===== config.mk =====
export PLATFORM = asap7
export DESIGN_NAME = mpx_trace_capture
export DESIGN_NICKNAME = d
export VERILOG_FILES = /design/src/rtl/mpx_trace_capture.sv
export SDC_FILE = /design/constraint.sdc
export NUM_CORES = 2
export LEC_CHECK = 0
export ABC_AREA = 1
export ABC_CLOCK_PERIOD_IN_PS = 460
export BUFFER_PORTS_ARGS = -buffer_cell BUFx2_ASAP7_75t_R
export CAP_MARGIN = 0
export CORE_MARGIN = 1
export CORE_UTILIZATION = 60
export CORNER = BC
export CTS_BUF_LIST = BUFx8_ASAP7_75t_R BUFx16f_ASAP7_75t_R
export DETAILED_ROUTE_END_ITERATION = 10
export PLACE_DENSITY = 0.81
export SKIP_LAST_GASP = 1
export SLEW_MARGIN = 20
export SYNTH_ARGS = -nofsm -noshare
export SYNTH_HDL_FRONTEND = slang
export SYNTH_SLANG_ARGS = --single-unit
export TNS_END_PERCENT = 5

===== constraint.sdc =====
# times in ps, capacitances in fF
create_clock -name clk_i -period 460 [get_ports clk_i]
set_input_delay 92 -clock clk_i [delete_from_list [all_inputs] [get_ports clk_i]]
set_output_delay 92 -clock clk_i [all_outputs]
set_load 1 [all_outputs]

===== src/rtl/mpx_trace_capture.sv =====
// mpx_trace_capture: instruction-trace capture controller for the MPX core.
// Snoops the retire stream into a circular buffer, arms/triggers/fills the
// post-trigger window, then drains the captured window oldest-first.
//
// Ports:
//   clk_i, rst_i                 clock, async active-low reset
//   valid_i, pc_i, opcode_i      retire stream
//   arm_i, post_count_i          start capture, post-trigger length (sampled on arm)
//   trig_en_i, trig_pc_i         PC-match trigger
//   trig_force_i                 manual trigger
//   rd_valid_o, rd_ready_i       readout handshake
//   rd_pc_o, rd_opcode_o         current readout entry
//   rd_last_o                    current entry is the final one
//   state_o, triggered_o, count_o  status
module mpx_trace_capture #(
  parameter int unsigned DEPTH_W = 6
) (
  input  logic               clk_i,
  input  logic               rst_i,
  input  logic               valid_i,
  input  logic [31:0]        pc_i,
  input  logic [31:0]        opcode_i,
  input  logic               arm_i,
  input  logic [DEPTH_W:0]   post_count_i,
  input  logic               trig_en_i,
  input  logic [31:0]        trig_pc_i,
  input  logic               trig_force_i,
  output logic               rd_valid_o,
  input  logic               rd_ready_i,
  output logic [31:0]        rd_pc_o,
  output logic [31:0]        rd_opcode_o,
  output logic               rd_last_o,
  output logic [1:0]         state_o,
  output logic               triggered_o,
  output logic [DEPTH_W:0]   count_o
);

  localparam int unsigned DEPTH = 1 << DEPTH_W;
  localparam int unsigned CW    = DEPTH_W + 1;

  typedef enum logic [1:0] {
    ST_IDLE  = 2'd0,
    ST_ARMED = 2'd1,
    ST_POST  = 2'd2,
    ST_DONE  = 2'd3
  } state_t;

  state_t               state_q, state_d;
  logic [DEPTH_W-1:0]   wr_ptr_q, wr_ptr_d;
  logic [DEPTH_W-1:0]   rd_ptr_q, rd_ptr_d;
  logic [CW-1:0]        count_q, count_d;
  logic [CW-1:0]        remaining_q, remaining_d;
  logic [CW-1:0]        left_q, left_d;
  logic [CW-1:0]        post_len_q, post_len_d;
  logic                 triggered_q, triggered_d;

  logic [63:0]          mem [DEPTH];
  logic                 wr_en;
  logic                 trig;
  logic                 enter_done;
  logic                 rd_fire;
  logic [CW-1:0]        post_clamp;

  assign trig       = trig_force_i | (valid_i & trig_en_i & (pc_i == trig_pc_i));
  assign post_clamp = (post_count_i > CW'(DEPTH)) ? CW'(DEPTH) : post_count_i;
  assign rd_valid_o = (state_q == ST_DONE) && (left_q != '0);
  assign rd_fire    = rd_valid_o & rd_ready_i;

  // Next-state and datapath control
  always_comb begin
    state_d     = state_q;
    wr_ptr_d    = wr_ptr_q;
    rd_ptr_d    = rd_ptr_q;
    count_d     = count_q;
    remaining_d = remaining_q;
    left_d      = left_q;
    post_len_d  = post_len_q;
    triggered_d = triggered_q;
    wr_en       = 1'b0;
    enter_done  = 1'b0;

    if (arm_i) begin
      state_d     = ST_ARMED;
      count_d     = '0;
      triggered_d = 1'b0;
      post_len_d  = post_clamp;
      left_d      = '0;
    end else begin
      unique case (state_q)
        ST_ARMED: begin
          if (trig) begin
            triggered_d = 1'b1;
            if (valid_i && (post_len_q != '0)) begin
              wr_en       = 1'b1;
              remaining_d = post_len_q - CW'(1);
            end else begin
              remaining_d = post_len_q;
            end
            if (remaining_d == '0) enter_done = 1'b1;
            else                   state_d    = ST_POST;
          end else if (valid_i) begin
            wr_en = 1'b1;
          end
        end
        ST_POST: begin
          if (valid_i) begin
            wr_en       = 1'b1;
            remaining_d = remaining_q - CW'(1);
            if (remaining_d == '0) enter_done = 1'b1;
          end
        end
        ST_DONE: begin
          if (rd_fire) begin
            rd_ptr_d = rd_ptr_q + DEPTH_W'(1);
            left_d   = left_q - CW'(1);
            if (left_q == CW'(1)) state_d = ST_IDLE;
          end else if (left_q == '0) begin
            state_d = ST_IDLE;
          end
        end
        default: ;
      endcase

      if (wr_en) begin
        wr_ptr_d = wr_ptr_q + DEPTH_W'(1);
        count_d  = (count_q == CW'(DEPTH)) ? count_q : count_q + CW'(1);
      end

      // Readout starts at the oldest held entry; a full buffer wraps to wr_ptr.
      if (enter_done) begin
        state_d  = ST_DONE;
        rd_ptr_d = wr_ptr_d - count_d[DEPTH_W-1:0];
        left_d   = count_d;
      end
    end
  end

  // State register
  always_ff @(posedge clk_i or negedge rst_i) begin
    if (!rst_i) begin
      state_q     <= ST_IDLE;
      wr_ptr_q    <= '0;
      rd_ptr_q    <= '0;
      count_q     <= '0;
      remaining_q <= '0;
      left_q      <= '0;
      post_len_q  <= '0;
      triggered_q <= 1'b0;
    end else begin
      state_q     <= state_d;
      wr_ptr_q    <= wr_ptr_d;
      rd_ptr_q    <= rd_ptr_d;
      count_q     <= count_d;
      remaining_q <= remaining_d;
      left_q      <= left_d;
      post_len_q  <= post_len_d;
      triggered_q <= triggered_d;
    end
  end

  // Trace storage; contents need no reset
  always_ff @(posedge clk_i) begin
    if (wr_en) mem[wr_ptr_q] <= {pc_i, opcode_i};
  end

  // Data gated by rd_valid_o so outputs read 0 outside readout
  assign {rd_pc_o, rd_opcode_o} = rd_valid_o ? mem[rd_ptr_q] : 64'd0;
  assign rd_last_o   = rd_valid_o && (left_q == CW'(1));
  assign state_o     = state_q;
  assign triggered_o = triggered_q;
  assign count_o     = count_q;

endmodule


==> out/metrics.cfg <==
[sta]
finalSetupViolCount = 64
slew_viol_final = 0
finalHoldViolCount = 0
fin_worst_skew_ps = 13.8
max_freq_mhz = 1830
whs_ps = 28.0
tightest_slew_ps = 238
min_period_over_period = 1.19
finalCriticalPeriod_ps = 547
relSlewSlack = 0.255
rsz0062_at_grt = true
setup_ws_ps = -86.6

[routing]
firstDrtPassIters = 6
vias_per_cell = 9.22
route.detailed.wl_per_inst_um = 3.56
dr.first_iter.drc_count = 5298
vias = 200000
routed_wl_mm = 77.2
postRouteAntennaNets = 0
drc = 0

[grt]
grt-ovfl-total = 0
grt_start_max_net_pins = 81
grt_pass1_wl_mm = 108
grt_pass1_vias = 168000
m3_usage = 0.362
busiest_layer = M2
use_m2 = 0.406
grt_use_m4 = 0.0606
grt_util_all_layers = 0.177

[floorplan]
die_x_um = 70.4
dieArea_um2 = 4960
pin_count = 186
die_y_um = 70.4
core-area_um2 = 4670
initial_core_util = 0.601
rows = 253

[clock_tree]
clock_latency_ps = 102
cts_num_sinks = 4139
cts_tree = built
cts_buffers = 205
clockBufferDepth = 4
htreeDepth = 4
clkTransAtPathRegs_ps = 18
cts_root_buffer = BUFx16f

[worst_setup_path]
critPathKind = register to output port
rrSetupSlack_ps = 72
crit_arrival_ps = 455
path_cells = BUFx3, BUFx3, BUFx6f, BUFx4, AO21x1, AO21x1, AO221x1, AO21x1, AOI21x1, OA21x2, BUFx2
end_kind = output port
worstPathRequired_ps = 368
slowest_delay_ps = 66
startpoint_type = register
cpLargestDelayFamily = buffers and inverters
cp_max_fo = 58
critPathBufInv = 5
crit_slowest_cell = BUFx4
cp_common_cell = AO21x1

[cells_and_area]
area_delta_synth_final_pct = 2.41
final_util = 0.616
drive_above_1_share = 0.334
final_cells = 21700
n_antenna_cell = 0
nets = 20800
fillers = 22300

[power_and_ir_drop]
power_uw = 48600
p_leak_uw = 2.05
p_per_area_nw_per_um2 = 16900
peakVddDrop_v = 0.00747

[placement]
portBuffers = 185
gp_congestion = 0.607
dp_hpwl_mm = 50.7
dp.cells = 21200
place_ws_ps = -2.71

[synth]
ys_ff_latch = 4139
synthCells = 20900
synthTopCellsByCount = OA21x2, DFFHQNx1, NAND2x1
synth_area_leaders = DFFHQNx1, OA21x2, NAND2x1
ys_warn_count = 1
synth.most_common_cell = OA21x2
syn-cell-area_um2 = 2810
ys_seq_area_frac = 0.431
yosysTopAreaCellShare = 0.425
syn_avg_cell_area_um2 = 0.134
synth_top_area_cell = DFFHQNx1
ys.flop_type = DFFHQNx1
ys_async_sr_fraction = 0.0104
ys_types = 45

[hold_path]
hp-class = input port to register

[flow_run]
cap_violations = 0

[status]
status = finished with violations
failed_checks = setup timing

==> through the flow <==
step,setup TNS [ps],area [um2]
detailed placement,-4.69,2770
finish,-4201,2880
floorplan,0,2810
CTS,-4765,2870
global route,-4993,2880
global placement,-13.9,2770
==> final cells by class <==
cell class	count	area [um2]	share of cell area
Tie cell	43	1.88	0.000654
Clock buffer	247	74.4	0.0259
Clock inverter	122	10.2	0.00353
Multi-Input combinational cell	13300	1300	0.452
Timing Repair Buffer	1657	194	0.0673
Sequential cell	4139	1210	0.421
Tap cell	761	22.2	0.00772
Inverter	1413	62.3	0.0217
==> tightest hold or removal path, cell delays in order <==
cell	delay, ps
BUFx2	11
INVx1	5
OA21x2	17
AOI21x1	8
OAI21x1	7
==> placed cells by master (no fill, tap or decap), types with 6 or more instances in the layout <==
master,synthesis,routed
OAI21x1,25,25
XOR2x2,33,33
OA211x2,28,28
OA21x2,4312,4312
NOR2x1,1170,1168
BUFx6f,112,662
DFFHQNx1,4096,4096
AO22x1,8,8
AO21x1,2928,2928
NAND2x1,3057,3052
AOI211x1,12,12
TIEHIx1,1,43
INVx3,0,44
BUFx12f,356,45
AND3x1,59,56
BUFx4f,15,21
BUFx16f,0,219
XNOR2x2,14,14
AOI221x1,32,32
BUFx8,0,38
XNOR2x1,9,9
BUFx4,1,15
INVx1,1412,1437
AO32x1,9,9
NAND3x1,7,7
AO21x2,491,491
AOI22x1,7,7
INVx5,0,9
BUFx24,0,7
INVx2,1,28
AO221x1,860,860
DFFASRHQNx1,43,43
NAND2x2,57,62
INVx8,0,6
AND2x2,30,30
AOI21x1,99,99
BUFx3,324,690
BUFx2,1310,205
==> per-layer routing <==
layer  vias to the layer above  share of wire  routed length, um
M7                           -              0                  0
M6                           0        0.00045                 35
M5                          44          0.033               2530
M4                        1605           0.18              14300
M3                       18800           0.48              36900
M2                      110000           0.30              23500
M1                       69700              -                  -
==> logic make-up after synthesis <==
| logic type | share of synthesized area |
|---|---|
| and+or+nand+nor | 0.139 |
| DFF | 0.431 |
| xor gates and xnor gates | 0.00337 |
| buffers and inverters | 0.106 |
| adders and majority gates | 0.0000727 |
| AOI/OAI and AO/OA | 0.321 |
| other | 0.0000156 |
==> timing repair <==
item / in CTS / in global routing
resized for setup: 111 / 81
hold buffers: 27 / 0
gates cloned: 8 / 23
setup buffers: 26 / 34
setup endpoints to repair: 64 / 64
endpoints found under the hold margin: 58 / 0
pin swaps: 15 / 36
==> path summary, 6_finish.rpt <==
path,cells past startpoint,to,from
worst max-delay path,11,rd_pc_o[10],rd_ptr_q[0]
worst min-delay path,5,state_o[0],rd_ready_i
worst max register to register,10,mem[10][62],state_o[1]
worst min register to register,1,state_o[0],state_o[0]
max in group asynchronous,2,remaining_q[5],rst_i
min in group asynchronous,2,left_q[3],rst_i
==> power breakdown <==
| part | internal, uW | total, uW | switching (uW) |
|---|---|---|---|
| Combinational | 10800 | 20400 | 9550 |
| Sequential | 17200 | 18500 | 1330 |
| Clock | 4720 | 9690 | 4970 |
==> state kept, by name, summed over array words and instances (netlist names) <==
register and count:
wr_ptr_q 6, state_o 2, count_o 7, mem 4096
rd_ptr_q 6, remaining_q 7, post_len_q 7, triggered_o 1
left_q 7
(Power assumes the default switching activity.)
